This run uses the IHP SG13G2 PDK with a modified .lib file. The gates' delay, capacitance and power values were changed, so the results differ from those of the original IHP SG13G2. The other PDK files (.lef, .gds, wire RC) are unchanged.

**src/rtl/fft_bank_writer.sv**
```systemverilog
// fft_bank_writer: streams FFT output bins into NO_BANKS spectrum RAM banks
// in round-robin order. Each bank holds FFTS_PER_BANK frames of BINS_PER_FFT
// bins. Full/release handshakes with the readout side decide whether the next
// bank may be written. When the next bank is still full, the default build
// applies backpressure (WAIT).
// Optional macro FFT_BANK_WRITER_DROP_EN: when defined, the writer keeps
// accepting beats while no bank is free. It discards those frames and counts
// them in dropped_frames (DROP state) instead of stalling.
module fft_bank_writer #(
  parameter int DATA_WIDTH    = 16,
  parameter int ADDRESS_WIDTH = 12,
  parameter int BINS_PER_FFT  = 128,
  parameter int FFTS_PER_BANK = 32,
  parameter int NO_BANKS      = 2
) (
  input  logic                     clk,
  input  logic                     rst,
  input  logic [DATA_WIDTH-1:0]    in_data,
  input  logic                     in_valid,
  input  logic                     in_last,
  output logic                     in_ready,
  output logic                     wr_en,
  output logic [NO_BANKS-1:0]      wr_bank_sel,
  output logic [ADDRESS_WIDTH-1:0] wr_address,
  output logic [DATA_WIDTH-1:0]    wr_data,
  output logic [NO_BANKS-1:0]      bank_full,
  input  logic [NO_BANKS-1:0]      bank_release,
  output logic                     frame_err,
  output logic [15:0]              dropped_frames
);

  localparam int SW = $clog2(BINS_PER_FFT);
  localparam int FW = (FFTS_PER_BANK > 1) ? $clog2(FFTS_PER_BANK) : 1;
  localparam int BW = $clog2(NO_BANKS);
  localparam logic [SW-1:0] SAMPLE_LAST = SW'(BINS_PER_FFT - 1);
  localparam logic [FW-1:0] FFT_LAST = FW'(FFTS_PER_BANK - 1);
  localparam logic [BW-1:0] BANK_LAST = BW'(NO_BANKS - 1);
  localparam logic [ADDRESS_WIDTH-1:0] FRAME_STEP = ADDRESS_WIDTH'(BINS_PER_FFT);

  // Reject configurations whose bank cannot hold all of its frames.
  generate
    if (BINS_PER_FFT * FFTS_PER_BANK > 2 ** ADDRESS_WIDTH) begin : g_bad_depth
      $error("fft_bank_writer: BINS_PER_FFT*FFTS_PER_BANK exceeds 2**ADDRESS_WIDTH");
    end
    if (BINS_PER_FFT < 2) begin : g_bad_bins
      $error("fft_bank_writer: BINS_PER_FFT must be >= 2");
    end
    if (NO_BANKS < 2) begin : g_bad_banks
      $error("fft_bank_writer: NO_BANKS must be >= 2");
    end
  endgenerate

`ifdef FFT_BANK_WRITER_DROP_EN
  typedef enum logic [0:0] {S_WRITE = 1'b0, S_DROP = 1'b1} state_t;
`else
  typedef enum logic [0:0] {S_WRITE = 1'b0, S_WAIT = 1'b1} state_t;
`endif

  state_t                   state_q, state_d;
  logic [BW-1:0]            cur_bank_q, cur_bank_d;
  logic [SW-1:0]            sample_idx_q, sample_idx_d;
  logic [FW-1:0]            fft_idx_q, fft_idx_d;
  // addr_q is the running write address; base_q is the start of the current
  // frame, so a short frame can jump to the next frame base without a multiply.
  logic [ADDRESS_WIDTH-1:0] addr_q, addr_d;
  logic [ADDRESS_WIDTH-1:0] base_q, base_d;
  logic                     wr_en_q, wr_en_d;
  logic [NO_BANKS-1:0]      wr_bank_sel_q, wr_bank_sel_d;
  logic [ADDRESS_WIDTH-1:0] wr_address_q, wr_address_d;
  logic [DATA_WIDTH-1:0]    wr_data_q, wr_data_d;
  logic [NO_BANKS-1:0]      bank_full_q, bank_full_d;
  logic                     frame_err_q, frame_err_d;

  logic                     accept;
  logic                     sample_last;
  logic                     frame_end;
  logic [BW-1:0]            next_bank;
  logic                     next_bank_busy;
  logic                     cur_free;
  logic [NO_BANKS-1:0]      cur_onehot;

`ifdef FFT_BANK_WRITER_DROP_EN
  logic [15:0]              drop_q, drop_d;
  assign in_ready       = 1'b1;
  assign dropped_frames = drop_q;
`else
  assign in_ready       = (state_q == S_WRITE);
  assign dropped_frames = 16'h0000;
`endif

  assign wr_en       = wr_en_q;
  assign wr_bank_sel = wr_bank_sel_q;
  assign wr_address  = wr_address_q;
  assign wr_data     = wr_data_q;
  assign bank_full   = bank_full_q;
  assign frame_err   = frame_err_q;

  // Next-state logic: frame/bank bookkeeping, write port and bank flags.
  always_comb begin
    state_d       = state_q;
    cur_bank_d    = cur_bank_q;
    sample_idx_d  = sample_idx_q;
    fft_idx_d     = fft_idx_q;
    addr_d        = addr_q;
    base_d        = base_q;
    wr_en_d       = 1'b0;
    wr_bank_sel_d = '0;
    wr_address_d  = wr_address_q;
    wr_data_d     = wr_data_q;
    frame_err_d   = 1'b0;
    // Releases clear flags; a completion set below overrides a same-cycle release.
    bank_full_d   = bank_full_q & ~bank_release;
`ifdef FFT_BANK_WRITER_DROP_EN
    drop_d        = drop_q;
`endif

    accept         = in_valid && in_ready;
    sample_last    = (sample_idx_q == SAMPLE_LAST);
    frame_end      = accept && (in_last || sample_last);
    next_bank      = (cur_bank_q == BANK_LAST) ? '0 : cur_bank_q + 1'b1;
    next_bank_busy = bank_full_q[next_bank] && !bank_release[next_bank];
    cur_free       = !bank_full_q[cur_bank_q] || bank_release[cur_bank_q];
    cur_onehot     = '0;
    cur_onehot[cur_bank_q] = 1'b1;

    // Frame tracking runs on every accepted beat, written or dropped.
    if (accept) begin
      sample_idx_d = frame_end ? '0 : sample_idx_q + 1'b1;
      if (frame_end) begin
        frame_err_d = (in_last != sample_last);
      end
    end

    case (state_q)
      S_WRITE: begin
        if (accept) begin
          wr_en_d       = 1'b1;
          wr_bank_sel_d = cur_onehot;
          wr_address_d  = addr_q;
          wr_data_d     = in_data;
          if (frame_end) begin
            if (fft_idx_q == FFT_LAST) begin
              fft_idx_d               = '0;
              cur_bank_d              = next_bank;
              addr_d                  = '0;
              base_d                  = '0;
              bank_full_d[cur_bank_q] = 1'b1;
              if (next_bank_busy) begin
`ifdef FFT_BANK_WRITER_DROP_EN
                state_d = S_DROP;
`else
                state_d = S_WAIT;
`endif
              end
            end else begin
              fft_idx_d = fft_idx_q + 1'b1;
              base_d    = base_q + FRAME_STEP;
              addr_d    = base_q + FRAME_STEP;
            end
          end else begin
            addr_d = addr_q + 1'b1;
          end
        end
      end
`ifdef FFT_BANK_WRITER_DROP_EN
      S_DROP: begin
        // Resume only on a frame boundary so the bank starts with a whole frame.
        if (frame_end) begin
          if (drop_q != 16'hFFFF) begin
            drop_d = drop_q + 1'b1;
          end
          if (cur_free) begin
            state_d = S_WRITE;
          end
        end
      end
`else
      S_WAIT: begin
        if (cur_free) begin
          state_d = S_WRITE;
        end
      end
`endif
      default: state_d = S_WRITE;
    endcase
  end

  // State and output registers with synchronous reset.
  always_ff @(posedge clk) begin
    if (rst) begin
      state_q       <= S_WRITE;
      cur_bank_q    <= '0;
      sample_idx_q  <= '0;
      fft_idx_q     <= '0;
      addr_q        <= '0;
      base_q        <= '0;
      wr_en_q       <= 1'b0;
      wr_bank_sel_q <= '0;
      wr_address_q  <= '0;
      wr_data_q     <= '0;
      bank_full_q   <= '0;
      frame_err_q   <= 1'b0;
`ifdef FFT_BANK_WRITER_DROP_EN
      drop_q        <= '0;
`endif
    end else begin
      state_q       <= state_d;
      cur_bank_q    <= cur_bank_d;
      sample_idx_q  <= sample_idx_d;
      fft_idx_q     <= fft_idx_d;
      addr_q        <= addr_d;
      base_q        <= base_d;
      wr_en_q       <= wr_en_d;
      wr_bank_sel_q <= wr_bank_sel_d;
      wr_address_q  <= wr_address_d;
      wr_data_q     <= wr_data_d;
      bank_full_q   <= bank_full_d;
      frame_err_q   <= frame_err_d;
`ifdef FFT_BANK_WRITER_DROP_EN
      drop_q        <= drop_d;
`endif
    end
  end

endmodule
```
**config.mk**
```make
export PLATFORM = ihp-sg13g2
export DESIGN_NAME = fft_bank_writer
export DESIGN_NICKNAME = d
export VERILOG_FILES = /design/src/rtl/fft_bank_writer.sv
export SDC_FILE = /design/constraint.sdc
export NUM_CORES = 1
export LEC_CHECK = 0
export BUFFER_PORTS_ARGS = -buffer_cell sg13g2_buf_2
export CORE_MARGIN = 20
export CORE_UTILIZATION = 30
export CTS_CLUSTER_SIZE = 6
export DETAILED_ROUTE_END_ITERATION = 10
export LIB_FILES = /design/modified/sg13g2_stdcell_typ_1p20V_25C.lib
export PLACE_DENSITY_LB_ADDON = 0.05
export SYNTH_ARGS = -nofsm -noshare
export SYNTH_HDL_FRONTEND = slang
export SYNTH_SLANG_ARGS = --single-unit
```
**constraint.sdc**
```tcl
create_clock -name clk -period 1.15 [get_ports clk]
set_input_delay 0.23 -clock clk [delete_from_list [all_inputs] [get_ports clk]]
set_output_delay 0.23 -clock clk [all_outputs]
set_load 0.05 [all_outputs]
```
**ihp-sg13g2_excerpts/config.mk**
```make
# From ihp-sg13g2/config.mk (excerpt)
# A value set with ?= is a default, which the design's own settings replace.
export DONT_USE_CELLS += \
sg13g2_lgcp_1 \
sg13g2_sighold \
sg13g2_slgcp_1 \
sg13g2_dfrbp_2
export IO_PLACER_V ?= Metal2
export IO_PLACER_H ?= Metal3
export MIN_ROUTING_LAYER    ?= Metal2
export MAX_ROUTING_LAYER    ?= Metal5
```
**ihp-sg13g2_excerpts/tech.lef**
```lef
# From ihp-sg13g2/lef/sg13g2_tech.lef (excerpt)
LAYER Metal1
  TYPE ROUTING ;
  DIRECTION HORIZONTAL ;
  PITCH 0.42 ;
  WIDTH 0.16 ;
END Metal1
LAYER Metal2
  TYPE ROUTING ;
  DIRECTION VERTICAL ;
  PITCH 0.48 ;
  WIDTH 0.20 ;
END Metal2
LAYER Metal3
  TYPE ROUTING ;
  DIRECTION HORIZONTAL ;
  PITCH 0.42 ;
  WIDTH 0.20 ;
END Metal3
LAYER Metal4
  TYPE ROUTING ;
  DIRECTION VERTICAL ;
  PITCH 0.48 ;
  WIDTH 0.20 ;
END Metal4
LAYER Metal5
  TYPE ROUTING ;
  DIRECTION HORIZONTAL ;
  PITCH 0.42 ;
  WIDTH 0.20 ;
END Metal5
# From ihp-sg13g2/lef/sg13g2_stdcell.lef (excerpt)
SITE CoreSite
  CLASS CORE ;
  SIZE 0.48 BY 3.78 ;
END CoreSite
```
**ihp-sg13g2_excerpts/setRC.tcl**
```tcl
# From ihp-sg13g2/setRC.tcl (excerpt)
# kohm/um and pF/um, for estimates until the routed wires are extracted.
set_layer_rc -layer Metal2 -resistance 2.53519E-03 -capacitance 1.69121E-04
set_layer_rc -layer Metal3 -resistance 1.54329E-03 -capacitance 1.82832E-04
set_layer_rc -layer Metal4 -resistance 6.31424E-04 -capacitance 1.66454E-04
set_layer_rc -layer Metal5 -resistance 6.84051E-04 -capacitance 8.57431E-05
set_wire_rc -signal -resistance 2.07259E-03 -capacitance 1.73072E-04
set_wire_rc -clock -resistance 2.48603E-03 -capacitance 1.44812E-04
```
**ihp-sg13g2_excerpts/modified/cells.lib**
```liberty
/* modified .lib (not the original values) */
/* Excerpt of the modified library that the flow read. It holds, for a selection of cell families,
   the type with the most instances after synthesis of run 1. Some cells of the worst setup path
   after synthesis of run 1 are included. Delay tables are given for some arcs of that path, cut to
   the rows and columns near its slews and loads. Further tables are examples, with their first few
   index points only. Everything else is left out. */
/* /design/modified/sg13g2_stdcell_typ_1p20V_25C.lib (modified) */
library (sg13g2_stdcell_typ_1p20V_25C) {
  delay_model : table_lookup;
  capacitive_load_unit (1,pf);
  leakage_power_unit : "1pW";
  time_unit : "1ns";
  voltage_unit : "1V";
  nom_voltage : 1.2;
  power_lut_template (POWER_7x7ds1) {
    variable_1 : input_transition_time;
    variable_2 : total_output_net_capacitance;
  }
  lu_table_template (TIMING_DELAY_7x7ds1) {
    variable_1 : input_net_transition;
    variable_2 : total_output_net_capacitance;
  }
  power_lut_template (passive_POWER_7x1ds1) {
    variable_1 : input_transition_time;
  }
  cell (sg13g2_a21oi_1) {
    area : 9.072;
    cell_leakage_power : 57.2385;
    pin (Y) {
      direction : "output";
      function : "!((A1*A2)+B1)";
      timing () {
        related_pin : "A1";
        timing_sense : negative_unate;
        timing_type : combinational;
        cell_rise (TIMING_DELAY_7x7ds1) {
          index_1 ("0.0186, 0.0966, 0.174");
          index_2 ("0.001, 0.0234");
          values ( \
            "0.0304916, 0.116157", \
            "0.0472211, 0.137255", \
            "0.0563788, 0.154994" \
          );
        }
      }
      internal_power () {
        related_pin : "B1";
        rise_power (POWER_7x7ds1) {
          index_1 ("0.0186, 0.0966, 0.174");
          index_2 ("0.001, 0.0234, 0.039");
          values ( \
            "0.00341741, 0.00409925, 0.00403636", \
            "0.00332683, 0.00372002, 0.00379321", \
            "0.0035615, 0.00360336, 0.00369404" \
          );
        }
      }
    }
    pin (A1) {
      direction : "input";
      capacitance : 0.00340573;
    }
    pin (A2) {
      direction : "input";
      capacitance : 0.00344592;
    }
    pin (B1) {
      direction : "input";
      capacitance : 0.00325247;
    }
  }
  cell (sg13g2_and2_1) {
    area : 9.072;
    cell_leakage_power : 75.6855;
    pin (X) {
      direction : "output";
      function : "(A*B)";
    }
    pin (A) {
      direction : "input";
      capacitance : 0.00264426;
    }
    pin (B) {
      direction : "input";
      capacitance : 0.00263756;
    }
  }
  cell (sg13g2_and4_1) {
    area : 14.5152;
    pin (X) {
      direction : "output";
      function : "(A*B*C*D)";
      timing () {
        related_pin : "C";
        timing_sense : positive_unate;
        timing_type : combinational;
        cell_rise (TIMING_DELAY_7x7ds1) {
          index_1 ("0.0186, 0.0966");
          index_2 ("0.001, 0.0234");
          values ( \
            "0.139747, 0.225459", \
            "0.168905, 0.254914" \
          );
        }
      }
    }
    pin (A) {
      direction : "input";
      capacitance : 0.00246456;
    }
    pin (B) {
      direction : "input";
      capacitance : 0.00259562;
    }
    pin (C) {
      direction : "input";
      capacitance : 0.00259084;
    }
    pin (D) {
      direction : "input";
      capacitance : 0.00259912;
    }
  }
  cell (sg13g2_buf_1) {
    area : 7.2576;
    cell_leakage_power : 72.8092;
    pin (X) {
      direction : "output";
      function : "A";
      timing () {
        related_pin : "A";
        timing_sense : positive_unate;
        timing_type : combinational;
        cell_rise (TIMING_DELAY_7x7ds1) {
          index_1 ("0.0186, 0.0966");
          index_2 ("0.001, 0.0234");
          values ( \
            "0.0477129, 0.110702", \
            "0.0796553, 0.143259" \
          );
        }
      }
    }
    pin (A) {
      direction : "input";
      capacitance : 0.00215022;
    }
  }
  cell (sg13g2_dfrbpq_1) {
    area : 48.9888;
    cell_leakage_power : 255.258;
    pin (Q) {
      direction : "output";
      function : "IQ";
      timing () {
        related_pin : "CLK";
        timing_sense : non_unate;
        timing_type : rising_edge;
        cell_rise (TIMING_DELAY_7x7ds1) {
          index_1 ("0.0186, 0.0966, 0.174");
          index_2 ("0.001, 0.0234, 0.039");
          values ( \
            "0.126613, 0.17946, 0.214546", \
            "0.157045, 0.210359, 0.245539", \
            "0.177837, 0.231053, 0.266224" \
          );
        }
      }
    }
    pin (CLK) {
      direction : "input";
      capacitance : 0.00210496;
      internal_power () {
        rise_power (passive_POWER_7x1ds1) {
          index_1 ("0.0186, 0.0966");
          values ( \
            "0.0145818, 0.0140719" \
          );
        }
      }
    }
    pin (D) {
      direction : "input";
      capacitance : 0.00107891;
    }
    pin (RESET_B) {
      direction : "input";
      capacitance : 0.00386586;
    }
    ff (IQ,IQN) {
      clear : "RESET_B'";
      clocked_on : "CLK";
      next_state : "D";
    }
  }
  cell (sg13g2_inv_1) {
    area : 5.4432;
    cell_leakage_power : 27.7214;
    pin (Y) {
      direction : "output";
      function : "!(A)";
      timing () {
        related_pin : "A";
        timing_sense : negative_unate;
        timing_type : combinational;
        cell_rise (TIMING_DELAY_7x7ds1) {
          index_1 ("0.0186, 0.0966, 0.174");
          index_2 ("0.001, 0.0234, 0.039");
          values ( \
            "0.0213873, 0.0882928, 0.133262", \
            "0.0414267, 0.132474, 0.179236", \
            "0.0514377, 0.167471, 0.219686" \
          );
        }
      }
    }
    pin (A) {
      direction : "input";
      capacitance : 0.00286745;
    }
  }
  cell (sg13g2_nand2_1) {
    area : 7.2576;
    cell_leakage_power : 60.1217;
    pin (Y) {
      direction : "output";
      function : "!(A*B)";
      internal_power () {
        related_pin : "B";
        rise_power (POWER_7x7ds1) {
          index_1 ("0.0186, 0.0966, 0.174");
          index_2 ("0.001, 0.0234");
          values ( \
            "0.00260868, 0.00280599", \
            "0.00240467, 0.00262394", \
            "0.00256025, 0.00254147" \
          );
        }
      }
    }
    pin (A) {
      direction : "input";
      capacitance : 0.00317452;
    }
    pin (B) {
      direction : "input";
      capacitance : 0.00327593;
    }
  }
  cell (sg13g2_nand3_1) {
    area : 9.072;
    pin (Y) {
      direction : "output";
      function : "!(A*B*C)";
      timing () {
        related_pin : "B";
        timing_sense : negative_unate;
        timing_type : combinational;
        cell_rise (TIMING_DELAY_7x7ds1) {
          index_1 ("0.0186, 0.0966");
          index_2 ("0.001, 0.0234");
          values ( \
            "0.0177223, 0.0558572", \
            "0.0342282, 0.0818538" \
          );
        }
      }
    }
    pin (A) {
      direction : "input";
      capacitance : 0.00316775;
    }
    pin (B) {
      direction : "input";
      capacitance : 0.00331044;
    }
    pin (C) {
      direction : "input";
      capacitance : 0.00327709;
    }
  }
  cell (sg13g2_nor2_1) {
    area : 7.2576;
    cell_leakage_power : 34.8279;
    pin (Y) {
      direction : "output";
      function : "!(A+B)";
      timing () {
        related_pin : "A";
        timing_sense : negative_unate;
        timing_type : combinational;
        cell_rise (TIMING_DELAY_7x7ds1) {
          index_1 ("0.0186, 0.0966, 0.174");
          index_2 ("0.001, 0.0234, 0.039");
          values ( \
            "0.029783, 0.122771, 0.186514", \
            "0.0465835, 0.144868, 0.208826", \
            "0.0557123, 0.164149, 0.228922" \
          );
        }
      }
    }
    pin (A) {
      direction : "input";
      capacitance : 0.00331434;
    }
    pin (B) {
      direction : "input";
      capacitance : 0.00318178;
    }
  }
  cell (sg13g2_o21ai_1) {
    area : 9.072;
    cell_leakage_power : 62.0536;
    pin (Y) {
      direction : "output";
      function : "!((A1+A2)*B1)";
      timing () {
        related_pin : "A1";
        timing_sense : negative_unate;
        timing_type : combinational;
        cell_rise (TIMING_DELAY_7x7ds1) {
          index_1 ("0.0186, 0.0966, 0.174");
          index_2 ("0.001, 0.0234");
          values ( \
            "0.0675099, 0.225863", \
            "0.0963018, 0.258592", \
            "0.115023, 0.286603" \
          );
        }
      }
    }
    pin (A1) {
      direction : "input";
      capacitance : 0.00394471;
    }
    pin (A2) {
      direction : "input";
      capacitance : 0.0039085;
    }
    pin (B1) {
      direction : "input";
      capacitance : 0.00375527;
    }
  }
  cell (sg13g2_or4_1) {
    area : 14.5152;
    cell_leakage_power : 73.2243;
    pin (X) {
      direction : "output";
      function : "(A+B+C+D)";
      timing () {
        related_pin : "D";
        timing_sense : positive_unate;
        timing_type : combinational;
        cell_fall (TIMING_DELAY_7x7ds1) {
          index_1 ("0.0186, 0.0966, 0.174");
          index_2 ("0.001, 0.0234");
          values ( \
            "0.142124, 0.229713", \
            "0.168242, 0.256189", \
            "0.192453, 0.280803" \
          );
        }
      }
    }
    pin (A) {
      direction : "input";
      capacitance : 0.00295015;
    }
    pin (B) {
      direction : "input";
      capacitance : 0.00284675;
    }
    pin (C) {
      direction : "input";
      capacitance : 0.0028094;
    }
    pin (D) {
      direction : "input";
      capacitance : 0.00271581;
    }
  }
  cell (sg13g2_tiehi) {
    area : 7.2576;
    cell_leakage_power : 20.9038;
    pin (L_HI) {
      direction : "output";
      function : "1";
    }
  }
  cell (sg13g2_xor2_1) {
    area : 14.5152;
    cell_leakage_power : 121.979;
    pin (X) {
      direction : "output";
      function : "(A^B)";
      timing () {
        related_pin : "A";
        timing_sense : non_unate;
        timing_type : combinational;
        cell_rise (TIMING_DELAY_7x7ds1) {
          index_1 ("0.0186, 0.0966, 0.174");
          index_2 ("0.001, 0.0234, 0.039");
          values ( \
            "0.0434574, 0.141094, 0.207964", \
            "0.0646313, 0.165588, 0.232676", \
            "0.077589, 0.186206, 0.253856" \
          );
        }
      }
    }
    pin (A) {
      direction : "input";
      capacitance : 0.00545801;
    }
    pin (B) {
      direction : "input";
      capacitance : 0.00487883;
    }
  }
}
```
Results with the modified .lib:
# --- After elaboration in Yosys (flattened, before gate mapping) ---
# Index checks and enable logic that the tools add are counted.
totals:
  ff_bits: 72
  latch_bits: 0
  mem_bits_rw: 0
  rom_bits: 0
  wordCells: 69
  mem_count: 0
op_classes:
  addsub: 5
  mul: 0
  div: 0
  order_cmp: 3
  n_eq_ne: 3
  n_shift: 0
  muxes: 26
  bitwise: 6
  n_reduce_logical: 14
op_table:
  columns: ["operator", "count"]
  rows:
  - ["two-way mux 12 bit", 2]
  - ["two-way mux 1 bit", 16]
  - ["adder 12 x 1 -> 12 bit, second input constant", 1]
  - ["adder 12 x 8 -> 12 bit, second input constant", 1]
  - ["two-way mux 2 bit", 4]
  - ["adder 7 x 1 -> 7 bit, second input constant", 1]
  - ["equality test 7 bit, second input constant", 1]
  - ["two-way mux 7 bit", 1]
  - ["OR reduction 3 bit", 2]
  - ["adder 5 x 1 -> 5 bit, second input constant", 1]
  - ["equality test 5 bit, second input constant", 1]
  - ["two-way mux 5 bit", 1]
  - ["logical AND 1 bit", 4]
  - ["< comparator 1 x 2 -> 1 bit, second input constant", 2]
  - ["AND reduction 4 bit", 1]
  - ["NOT 1 bit", 3]
  - ["AND reduction 3 bit", 1]
  - ["AND 2 bit", 1]
  - ["logical NOT 1 bit", 2]
  - ["logical OR 1 bit", 2]
  - ["NOT 2 bit", 1]
  - ["bitwise OR 2 bit", 1]
  - ["one-hot mux 1 bit (2 select lines)", 1]
  - ["AND reduction 2 bit", 1]
  - ["5 further kinds", 5]

# --- Longest topological paths before layout ---
# Gate-level depths: netlist of run 1.
logic_depth:
  depth_word: 11
  mapped_depth: 7
  mapped_depth_nobuf: 5

# --- Worst setup path before layout of run 1 ---
# Ideal clock, no wire load.
synth_timing:
  path_type: "register to register"
  from: "register addr_q[2]"
  to: "register addr_q[10]"
  setup_ps: 93
  arrival_ps: 861
  required_time_ps: 1057
  setup_slack_ps: 196
  path_stages_with_launch: 6
  n_path_buf: 0
  synth_period_minus_slack_ps: 954
  path_cell_list: "dfrbpq_1 -> and4_1 -> nand4_1 -> or3_1 -> or4_1 -> nand3_1"
synth_between:
  elab_chain_len: 2
synth_lines:
  columns: ["element", "line", "rtl"]
  rows:
  - ["start, declared", "65", "logic [ADDRESS_WIDTH-1:0] addr_q, addr_d;"]
  - ["start signal, assigned", "211", "addr_q <= addr_d;"]
  - ["adder 12 x 1 -> 12 bit", "161", "addr_d = addr_q + 1'b1;"]
  - ["two-way mux 12 bit", "141", "if (frame_end) begin"]
# No other way between the ends.
# A chain may end at the register's enable or synchronous reset.

# --- Worst setup path in the final report of run 1 ---
layout_timing:
  from: "register fft_idx_q[0]"
  to: "register bank_full_q[1] (netlist: bank_full[1])"
layout_between:
  elab_chain_len: 5
layout_lines:
  columns: ["element", "line", "rtl"]
  rows:
  - ["start, declared", "62", "logic [FW-1:0] fft_idx_q, fft_idx_d;"]
  - ["start signal, assigned", "210", "fft_idx_q <= fft_idx_d;"]
  - ["equality test 5 bit", "142", "if (fft_idx_q == FFT_LAST) begin"]
  - ["two-way mux 2 bit", "142", null]
  - ["two-way mux 2 bit", "141", null]
  - ["two-way mux 2 bit", "136", "if (accept) begin"]
  - ["two-way mux 2 bit", "134", "case (state_q)"]
  - ["end signal, assigned", "217", "bank_full_q <= bank_full_d;"]
  - ["end, declared", "71", "logic [NO_BANKS-1:0] bank_full_q, bank_full_d;"]
# No other way between the ends.

# --- The excerpt's cells in the synthesized netlist of run 1 ---
synth_cell_usage:
  columns: ["cell", "count", "area_um2"]
  rows:
  - ["nand2_1", 73, 529.8]
  - ["dfrbpq_1", 72, 3527.2]
  - ["a21oi_1", 42, 381.0]
  - ["buf_1", 33, 239.5]
  - ["and2_1", 18, 163.3]
  - ["nor2_1", 18, 130.6]
  - ["xor2_1", 14, 203.2]
  - ["nand3_1", 14, 127.0]
  - ["o21ai_1", 12, 108.9]
  - ["inv_1", 8, 43.5]
  - ["or4_1", 3, 43.5]
  - ["and4_1", 2, 29.0]
  - ["tiehi", 1, 7.3]
  - ["types not in the excerpt (16)", 52, 591.4]
  - ["all cells", 362, 6125.3]

# --- Cell delays on the worst setup path before layout of run 1 ---
# Ideal clock, no wire load.
synth_launch:
  path_type: "register to register"
  launch_clock_arrival_ns: 0.0000
synth_path_arcs:
  columns: ["cell", "arc", "edge_in_out", "in_slew_ns", "load_cap_pF", "arc_delay_ns", "t_out_ns"]
  rows:
  - ["dfrbpq_1", "CLK to Q", "rise to rise", 0.0000, 0.0208, 0.1660, 0.1660]
  - ["and4_1", "C to X", "rise to rise", 0.0755, 0.0102, 0.1965, 0.3625]
  - ["nand4_1", "D to Y", "rise to fall", 0.0687, 0.0184, 0.1438, 0.5064]
  - ["or3_1", "C to X", "fall to fall", 0.1406, 0.0058, 0.1723, 0.6786]
  - ["or4_1", "D to X", "fall to fall", 0.0447, 0.0032, 0.1594, 0.8381]
  - ["nand3_1", "B to Y", "fall to rise", 0.0436, 0.0011, 0.0232, 0.8612]
synth_path_end:
  arrival_ns: 0.8612
  required_time_ns: 1.0571
  setup_slack_ns: 0.1958

Results with the modified .lib:
==> reports/metrics.cfg, run 1 <==
[setup_path]
reg2reg_from=fft_idx_q[0]$_SDFFE_PP0P_
crit_type=reg2reg
crit_required_ns=1.32
startpoint_type=flop
end_kind=flop
cp_max_fo=7
crit_start=fft_idx_q[0]$_SDFFE_PP0P_
arrival_ns=1.22

[pwr]
leakage_nw=301
p_total_mw=8.06
vdd_drop_max_mv=31.9
pwr_density_cell_nw_per_um2=985

[clock_tree]
cts_root_buffer=buf_8
cts-resized-gates=0
postCtsSetupRepairBufs=0
tritoncts=built
cts_made_buffers=17
clk_path_buf_depth=2
clock_latency_ns=0.28
hold_buffers=0
htreeDepth=4
cts.sink_count=72
clk_pin_slew_ns=0.02

[yosys]
yosys.area_share.simple=0.226
avgSynthCellArea_sq_um=16.9
synth-compound-area-share=0.0942
synth_seq_cells=72
yosysUniqueCellTypes=29
ys_warn_count=1
synth_top_cell_area_share=0.576
synth.area.top_cells=dfrbpq_1, nand2_1, a21oi_1, buf_1, xor2_1
synthCells=362
ys_seq_area_frac=0.576
synth_comb_area_leader=simple AND/OR/NAND/NOR gates
syn_area_sq_um=6130
synth_xor_area_frac=0.0498
synth_top_area_cell=dfrbpq_1
synth_ff_type=dfrbpq_1
synthMuxAreaShare=0

[worst_hold_path]
hold_class=in2reg
min_from=in_data[9]

[floorplanning]
rows=37
die_w_microns=183
die_area_sq_um=33400
ioPinCount=73
core_sq_um=19900
initial_core_util=0.307
fp.dieH_microns=183
taps=0

[layout]
final.fill_count=1277
final_cell_area_sq_um=8180
syn2layout_area_growth_pct=33.6
layout-drive-gt1-share=0.165
utilization=0.410
antenna_cells=0
fin_nets=550
layout_common_cells=nand2_1, dfrbpq_1, tiehi, buf_2, a21oi_1
final_common_cell=nand2_1
instances_no_fill=534

[sta]
period_share=0.904
timing.fmax_mhz=961
setup_ws_ns=0.110
relSlewSlack=0.923
grt_setup_unrepaired=no
slew_viol_final=0
drv_fanout=1
tns_ns=0
tightest_slew_ns=0.193
finalClockSkew_ns=0.0104
fin_crit_ns=1.04
setup_viol=0
holdWs_ns=0.0821
hold_viol_final=0

[grt]
grt_pass1_wl_microns=19100
grt_max_degree=17
grtUsageTotal=0.0516
grt_overflow=0
grt_pass1_vias=2952
antenna_found_initial=0

[placed_design]
port_buffers=56
gp_congestion=0.499
dp_slack_ns=0.0729
dp_cells=509
placed_area_sq_um=7380
hpwl_microns=9660

[route]
antenna_left=0
vias_per_cell=5.07
wl_microns=12200
drtIter0Drc=103
drc=0
wl_per_cell_microns=22.8
vias=2708
drt_pass1_iterations=4

[run_status]
status=complete, but fails checks
violations=max-fanout violations

[job]
maxCapViolations=0

## cell usage after synthesis, drive strengths merged (2+ instances only)
cell type and count:
dfrbpq 72, inv 8, nor3 9, or4 3
and3 5, nand2 73, a221oi 2, and2 18
nand3 14, a21o 2, o21ai 12, a22oi 3
a21oi 42, buf 36, xor2 14, nand4 12
nand2b 3, and4 2, nor2 18, nor2b 3
xnor2 7
## routing by layer
| layer | routed length (microns) | vias to the layer above | GRT usage |
|---|---|---|---|
| Metal1 | - | 1506 | - |
| Metal2 | 6530 | 1184 | 0.128 |
| Metal3 | 5570 | 18 | 0.0837 |
| Metal4 | 99 | 0 | 0 |
| Metal5 | 0 | - | 0 |
## final cells by class
| class | count | area [sq um] | share of cell area |
|---|---|---|---|
| multi-input combinational | 244 | 2270 | 0.277 |
| tie | 88 | 639 | 0.0780 |
| inverter | 8 | 43.5 | 0.00532 |
| timing repair buffer | 97 | 898 | 0.110 |
| clock buffer | 25 | 807 | 0.0987 |
| sequential | 72 | 3530 | 0.431 |
## registers in the layout (all words and copies together) (netlist names)
| register | count |
|---|---|
| addr_q | 12 |
| bank_full | 2 |
| base_q | 12 |
| cur_bank_q | 1 |
| fft_idx_q | 5 |
| frame_err | 1 |
| sample_idx_q | 7 |
| state_q | 1 |
| wr_address | 12 |
| wr_bank_sel | 2 |
| wr_data | 16 |
| wr_en | 1 |
## power by group
| part | total, mW | internal [mW] | switching [mW] |
|---|---|---|---|
| clock network | 3.09 | 2.30 | 0.788 |
| registers | 4.59 | 4.57 | 0.0236 |
| logic | 0.379 | 0.116 | 0.263 |
## worst paths after layout
path / cells after the start / endpoint / slack (ns)
worst min-delay path: 3 / wr_data[9]$_SDFFE_PP0P_ / 0.08
worst min register to register: 2 / wr_data[14]$_SDFFE_PP0P_ / 0.22
worst max-delay path: 6 / bank_full[1]$_SDFF_PP0_ / 0.11
worst max register to register: 6 / bank_full[1]$_SDFF_PP0_ / 0.11
## worst max-delay path, cell delays in order (launching register included)
cell and delay [ns]:
dfrbpq_1 0.17, and3_2 0.16, nand3_1 0.17, nor3_2 0.13
buf_1 0.15, a21o_1 0.08, and2_1 0.08
## cell families after synthesis
| family | Yosys count |
|---|---|
| compound gates | 61 |
| flops | 72 |
| buf+inv | 44 |
| other cells | 2 |
| xor+xnor | 21 |
| simple gates | 162 |
(Power assumes the default switching activity.)
==> run 2, diff against run 1 <==
--- a/config.mk
+++ b/config.mk
@@ -11,7 +11,6 @@
 export CTS_CLUSTER_SIZE = 6
 export DETAILED_ROUTE_END_ITERATION = 10
 export LIB_FILES = /design/modified/sg13g2_stdcell_typ_1p20V_25C.lib
-export PLACE_DENSITY_LB_ADDON = 0.05
 export SYNTH_ARGS = -nofsm -noshare
 export SYNTH_HDL_FRONTEND = slang
 export SYNTH_SLANG_ARGS = --single-unit
Results with the modified .lib:
==> run 2 against run 1 <==
- the run still ends with max-fanout violations unresolved
- non-clock buffer count decreased by 3
- sequential power about the same
- clock skew up 0.00085 ns
- register-to-register slack hardly changed
- cell count is 0.56% lower
- clock-buffer cell count stayed put
- combinational power decreased by 4%
- sequential share of layout area rose by 0.35 points
- critical endpoint is now base_q[0]$_SDFFE_PP0P_
- largest cell class unchanged
- highest routed layer is now Metal5
==> reports/metrics.cfg, run 2 (synthesis results as in run 1) <==
[grt]
grt_pass1_wl_microns=18400  ; was 19100 microns
grt_pass1_vias=2906  ; was 2952
antenna_found_initial=0  ; unchanged
grt_max_degree=17  ; unchanged
grt_overflow=0  ; unchanged
grtUsageTotal=0.0481  ; was 0.0516

[floorplanning]
core_sq_um=19900  ; unchanged
die_w_microns=183  ; unchanged
fp.dieH_microns=183  ; unchanged
initial_core_util=0.307  ; unchanged
rows=37  ; unchanged
ioPinCount=73  ; unchanged
taps=0  ; unchanged
die_area_sq_um=33400  ; unchanged

[pwr]
pwr_density_cell_nw_per_um2=987  ; was 985 nW/um^2
vdd_drop_max_mv=13.2  ; was 31.9 mV
p_switching_mw=1.04  ; was 1.07 mW
pwr-share-comb=0.045  ; was 0.047
power_frac_seq=0.573  ; was 0.570
leakage_nw=303  ; was 301 nW
pwr-share-clk=0.382  ; was 0.383
intPower_mw=6.97  ; was 6.98 mW
switching_share=0.130  ; was 0.133

[placed_design]
hpwl_microns=9030  ; was 9660 microns
gp_congestion=0.505  ; was 0.499
port_buffers=56  ; unchanged
dp_cells=505  ; was 509
placed_area_sq_um=7300  ; was 7380 sq um

[setup_path]
critPathMaxStageDelay_ns=0.18  ; was 0.17 ns
cp_max_fo=7  ; unchanged
path_cells=buf_1, and4_1, a21oi_1, nor3_2, nor2_1, and2_1  ; was and3_2, nand3_1, nor3_2, buf_1, a21o_1, and2_1
arrival_ns=1.22  ; about the same
crit_required_ns=1.33  ; was 1.32 ns
end_kind=flop  ; unchanged
startpoint_type=flop  ; unchanged
crit_type=reg2reg  ; unchanged
slowest_stage=and4_1  ; was dfrbpq_1
worst-path-buf-inv=1  ; unchanged
cp_top_family=simple AND/OR/NAND/NOR gates  ; unchanged

[sta]
slew_viol_final=0  ; unchanged
timing.fmax_mhz=958  ; was 961 MHz
tightest_slew_ns=0.200  ; was 0.193 ns
period_share=0.908  ; was 0.904
tns_ns=0  ; unchanged
fin_crit_ns=1.04  ; about the same
holdWs_ns=0.0870  ; was 0.0821 ns
hold_viol_final=0  ; unchanged
grt_setup_unrepaired=no  ; unchanged
drv_fanout=1  ; unchanged
finalClockSkew_ns=0.0113  ; was 0.0104 ns
setup_viol=0  ; unchanged
relSlewSlack=0.920  ; was 0.923

[layout]
largest_reg_flops=16  ; unchanged
final_cell_area_sq_um=8120  ; was 8180 sq um
layout-drive-gt1-share=0.156  ; was 0.165
final_common_cell=nand2_1  ; unchanged
multi_input_area_sq_um=2270  ; unchanged
regArea_sq_um=3530  ; unchanged
antenna_cells=0  ; unchanged
fin_nets=547  ; was 550
utilization=0.407  ; was 0.410
final.fill_count=1249  ; was 1277
instances_no_fill=531  ; was 534
syn2layout_area_growth_pct=32.5  ; was 33.6%
layout_common_cells=nand2_1, dfrbpq_1, tiehi, buf_2, a21oi_1  ; unchanged

[route]
vias_per_cell=5.06  ; was 5.07
antenna_left=0  ; unchanged
drtIter0Drc=100  ; was 103
drc=0  ; unchanged
wl_microns=11400  ; was 12200 microns
top_layer_used=Metal5  ; was Metal4
wl_metal4_microns=143  ; was 99 microns
vias=2685  ; was 2708
drt_pass1_iterations=4  ; unchanged
dr_wl_metal3_microns=4720  ; was 5570 microns
wl_per_cell_microns=21.4  ; was 22.8 microns
metal2Wirelength_microns=6480  ; was 6530 microns

[clock_tree]
clock_latency_ns=0.27  ; was 0.28 ns
tritoncts=built  ; unchanged
cts_made_buffers=17  ; unchanged
cts.sink_count=72  ; unchanged
cts-resized-gates=0  ; unchanged
clk_pin_slew_ns=0.02  ; about the same
cts_root_buffer=buf_8  ; unchanged
clk_path_buf_depth=2  ; unchanged
htreeDepth=4  ; unchanged
hold_buffers=0  ; unchanged

[run_status]
status=complete, but fails checks  ; unchanged
violations=max-fanout violations  ; unchanged

[job]
maxCapViolations=0  ; unchanged

[worst_hold_path]
hold_class=in2reg  ; unchanged

-- run 2: tightest hold or removal path: cells and delay by family --
kind | cells | cell delay (ns)
buffers and inverters | 1 | 0.05
AOI/OAI and AO/OA | 1 | 0.03
and+or+nand+nor | 1 | 0.02
-- run 2: per-layer routing --
metal | vias up | global-route usage
Metal5 | - | 0
Metal4 | 2 | 0
Metal3 | 34 | 0.0727
Metal2 | 1150 | 0.126
Metal1 | 1499 | -
-- run 2: worst paths after layout --
path | slack (ns) | to | startpoint | cells after the start
hold reg to reg | 0.22 | addr_q[0]$_SDFFE_PP0P_ | base_q[0]$_SDFFE_PP0P_ | 2
setup reg to reg | 0.11 | base_q[0]$_SDFFE_PP0P_ | sample_idx_q[3]$_SDFFE_PP0P_ | 6
setup / recovery | 0.11 | base_q[0]$_SDFFE_PP0P_ | sample_idx_q[3]$_SDFFE_PP0P_ | 6
hold / removal | 0.09 | wr_data[10]$_SDFFE_PP0P_ | in_data[10] | 3
-- run 2: repair_timing --
| item | in CTS | in global routing |
|---|---|---|
| setup buffers | 0 | 1 |
| endpoints found under the setup margin | 0 | 1 |
| hold endpoints to repair | 0 | 0 |
-- run 2: through the flow --
step / total power, mW / setup slack, ns
after CTS: 8.07 / 0.0977
after global routing: 8.22 / 0.00161
after detailed placement: 4.99 / 0.0586
final: 8.01 / 0.106
after global placement: 4.98 / 0.0827
after floorplan: 4.88 / 0.196
-- run 2: power groups by stage --
stage	Sequential (mW)	Combinational [mW]	Clock [mW]
after global routing	4.59	0.401	3.22
final	4.59	0.364	3.06
after detailed placement	4.63	0.360	0
after CTS	4.59	0.361	3.12
after floorplan	4.68	0.196	0
after global placement	4.63	0.357	0
-- run 2: area by class of cell --
type,count,share of cell area
Sequential cell,72,0.435
Timing Repair Buffer,94,0.103
Clock buffer,25,0.0995
Inverter,8,0.00536
Multi-Input combinational cell,244,0.279
Tie cell,88,0.0787
==> run 3, diff against run 2 <==
--- a/config.mk
+++ b/config.mk
@@ -5,12 +5,15 @@
 export SDC_FILE = /design/constraint.sdc
 export NUM_CORES = 1
 export LEC_CHECK = 0
+export ABC_AREA = 1
 export BUFFER_PORTS_ARGS = -buffer_cell sg13g2_buf_2
 export CORE_MARGIN = 20
 export CORE_UTILIZATION = 30
+export CTS_BUF_LIST = sg13g2_buf_4
 export CTS_CLUSTER_SIZE = 6
 export DETAILED_ROUTE_END_ITERATION = 10
 export LIB_FILES = /design/modified/sg13g2_stdcell_typ_1p20V_25C.lib
+export PLACE_DENSITY = 0.55
 export SYNTH_ARGS = -nofsm -noshare
 export SYNTH_HDL_FRONTEND = slang
 export SYNTH_SLANG_ARGS = --single-unit
Results with the modified .lib:
==> run 3 against run 2 <==
- the run still ends with max-fanout violations unresolved
- clock skew down 0.0066 ns
- combinational power increased by 20%
- cell count is 0.38% higher
- clock power down 63%
- synthesized area is 1.6% lower
- global-route usage is 0.24 points lower
- worst hold slack better by 0.022 ns
- utilization is 2.0 points lower
- cell area is 8.4% lower
- sequential cell count is the same
- critical path type unchanged
- highest routed layer is now Metal4
==> reports/metrics.cfg, run 3 <==
[grt]
grt_max_degree=17  ; unchanged
grt_overflow=0  ; unchanged
antenna_found_initial=0  ; unchanged
grtUsageTotal=0.0457  ; was 0.0481
grt_pass1_wl_microns=17000  ; was 18400 microns
grt_pass1_vias=2724  ; was 2906

[yosys]
yosys.area_share.simple=0.169  ; was 0.226
ys_seq_area_frac=0.585  ; was 0.576
synthCells=370  ; was 362
synth_xor_area_frac=0.0120  ; was 0.0498
yosysMostFrequentCell=dfrbpq_1  ; was nand2_1
ys_warn_count=1  ; unchanged
synth_common_cells=dfrbpq_1, a21oi_1, inv_1, o21ai_1, nand2_1  ; was nand2_1, dfrbpq_1, a21oi_1, buf_1
synth_ff_type=dfrbpq_1  ; unchanged
synth_top_area_cell=dfrbpq_1  ; unchanged
synth.area.top_cells=dfrbpq_1, a21oi_1, o21ai_1, inv_1, nand2_1  ; was dfrbpq_1, nand2_1, a21oi_1, buf_1, xor2_1
avgSynthCellArea_sq_um=16.3  ; was 16.9 sq um
synth_comb_area_leader=simple AND/OR/NAND/NOR gates  ; unchanged
synth_seq_cells=72  ; unchanged
yosysUniqueCellTypes=27  ; was 29
synth_top_cell_area_share=0.585  ; was 0.576
synthMuxAreaShare=0  ; unchanged
syn_area_sq_um=6030  ; was 6130 sq um
synth-compound-area-share=0.141  ; was 0.0942

[layout]
antenna_cells=0  ; unchanged
largest_reg_flops=16  ; unchanged
fin_nets=549  ; was 547
layout_common_cells=dfrbpq_1, tiehi, buf_2, inv_1, a21oi_1  ; was nand2_1, dfrbpq_1, tiehi, buf_2, a21oi_1
layout-drive-gt1-share=0.191  ; was 0.156
utilization=0.387  ; was 0.407
syn2layout_area_growth_pct=23.4  ; was 32.5%

[run_status]
violations=max-fanout violations  ; unchanged
status=complete, but fails checks  ; unchanged

[floorplanning]
core_sq_um=19200  ; was 19900 sq um
taps=0  ; unchanged
fp.dieH_microns=182  ; was 183 microns
rows=36  ; was 37
die_area_sq_um=33000  ; was 33400 sq um
initial_core_util=0.314  ; was 0.307
die_w_microns=182  ; was 183 microns
ioPinCount=73  ; unchanged

[sta]
tns_ns=0  ; unchanged
finalClockSkew_ns=0.00467  ; was 0.0113 ns
holdWs_ns=0.109  ; was 0.0870 ns
hold_viol_final=0  ; unchanged
drv_fanout=1  ; unchanged
relSlewSlack=0.922  ; was 0.920
period_share=0.832  ; was 0.908
tightest_slew_ns=0.196  ; was 0.200 ns
slew_viol_final=0  ; unchanged
setup_viol=0  ; unchanged
timing.fmax_mhz=1050  ; was 958 MHz
fin_crit_ns=0.957  ; was 1.04 ns
setup_ws_ns=0.193  ; was 0.106 ns
grt_setup_unrepaired=no  ; unchanged

[clock_tree]
cts.sink_count=72  ; unchanged
clock_latency_ns=0.27  ; about the same
cts-resized-gates=0  ; unchanged
htreeDepth=4  ; unchanged
clk_path_buf_depth=2  ; unchanged
tritoncts=built  ; unchanged
clk_pin_slew_ns=0.04  ; was 0.02 ns
cts_made_buffers=17  ; unchanged
hold_buffers=0  ; unchanged
cts_root_buffer=buf_4  ; was buf_8
postCtsSetupRepairBufs=0  ; unchanged

[pwr]
intPower_mw=5.31  ; was 6.97 mW
power_frac_seq=0.746  ; was 0.573
p_switching_mw=0.871  ; was 1.04 mW
leakage_nw=287  ; was 303 nW
vdd_drop_max_mv=7.99  ; was 13.2 mV
pwr_density_cell_nw_per_um2=831  ; was 987 nW/um^2
pwr-share-clk=0.184  ; was 0.382
pwr-share-comb=0.071  ; was 0.045
switching_share=0.141  ; was 0.130

[worst_hold_path]
min_from=bank_release[0]  ; was in_data[10]
hold_depth=4  ; was 3
hold_class=in2reg  ; unchanged
min_to=bank_full[0]$_SDFF_PP0_  ; was wr_data[10]$_SDFFE_PP0P_

[placed_design]
gp_congestion=0.520  ; was 0.505
hpwl_microns=8570  ; was 9030 microns
port_buffers=56  ; unchanged
dp_slack_ns=0.116  ; was 0.0586 ns

[route]
drtIter0Drc=99  ; was 100
wl_microns=10800  ; was 11400 microns
vias=2586  ; was 2685
antenna_left=0  ; unchanged
wl_per_cell_microns=20.3  ; was 21.4 microns
drc=0  ; unchanged
drt_pass1_iterations=4  ; unchanged
vias_per_cell=4.85  ; was 5.06

[job]
maxCapViolations=0  ; unchanged

[setup_path]
reg2reg_slack_ns=0.19  ; was 0.11 ns
reg2reg_from=sample_idx_q[0]$_SDFFE_PP0P_  ; was sample_idx_q[3]$_SDFFE_PP0P_
crit_type=reg2reg  ; unchanged
regToRegEndpoint=sample_idx_q[1]$_SDFFE_PP0P_  ; was base_q[0]$_SDFFE_PP0P_
crit_required_ns=1.33  ; about the same
r2r_cells=11  ; was 6
cp_max_fo=8  ; was 7
arrival_ns=1.14  ; was 1.22 ns
startpoint_type=flop  ; unchanged
end_kind=flop  ; unchanged

## run 3: cell count changes after synthesis, sizes merged, moves of 6 or more
cell | before | now
nand2 | 73 | 37
nor2 | 18 | 28
nand4 | 12 | 3
o21ai | 12 | 34
buf | 36 | 30
inv | 8 | 54
nor2b | 3 | 14
and2 | 18 | 0
a21oi | 42 | 51
xor2 | 14 | 0
## run 3: metrics by stage
step	power (mW)	std cells	cell area (sq um)
CTS	6.24	533	7440
global placement	5.09	508	7150
global route	6.37	533	7440
detailed placement	5.10	508	7150
finish	6.18	533	7440
floorplan	4.97	456	6650
## run 3: final cells by class
type                    count  area (sq um)
clock inverters             8          43.5
inverters                  54           303
flip-flops and latches     72          3530
tie cells                  88           639
repair buffers             82           738
clock buffers              17           247
multi-input cells         212          1940
fillers                  1263         11800
## run 3: metal layers
| layer | global-route usage | routed length (microns) |
|---|---|---|
| Metal3 | 0.0741 | 4830 |
| Metal2 | 0.113 | 5890 |
| Metal5 | 0 | 0 |
| Metal4 | 0 | 79 |
## run 3: worst max-delay path: stages, from the launching register on
cell and delay, ns:
dfrbpq_1 0.18, nand2_2 0.04, nor2b_2 0.04, nand2_2 0.03, nor2b_2 0.04, nand3_1 0.07, nand2_2 0.03, nand2_2 0.07
buf_2 0.14, nand2_2 0.07, buf_1 0.10, nor3_1 0.03
## run 3: logic make-up (layout without fill, tap and decap cells)
group,after synthesis,after routing
XOR/XNOR,5,5
flip-flops,72,72
AND/OR/NAND/NOR,115,115
other,2,88
AO/OA/AOI/OAI,92,92
buffers and inverters,84,161
## run 3: power groups by stage
stage	logic, mW	registers, mW	clock network (mW)
after floorplan	0.218	4.76	0
after global placement	0.434	4.66	0
after detailed placement	0.436	4.66	0
after CTS	0.437	4.61	1.19
after global routing	0.477	4.61	1.29
final	0.437	4.61	1.14
## run 3: worst max path at each step
stage	from	to	slack, ns	cells after the start
2_1_floorplan	state_q$_SDFF_PP0_	wr_address[10]$_SDFFE_PP0P_	0.37	6
3_3_place_gp	in_valid	wr_address[3]$_SDFFE_PP0P_	0.16	7
3_5_place_dp	in_valid	wr_address[5]$_SDFFE_PP0P_	0.12	7
4_1_cts	sample_idx_q[0]$_SDFFE_PP0P_	sample_idx_q[1]$_SDFFE_PP0P_	0.19	11
5_1_grt	state_q$_SDFF_PP0_	wr_address[5]$_SDFFE_PP0P_	0.12	7
6_report	sample_idx_q[0]$_SDFFE_PP0P_	sample_idx_q[1]$_SDFFE_PP0P_	0.19	11
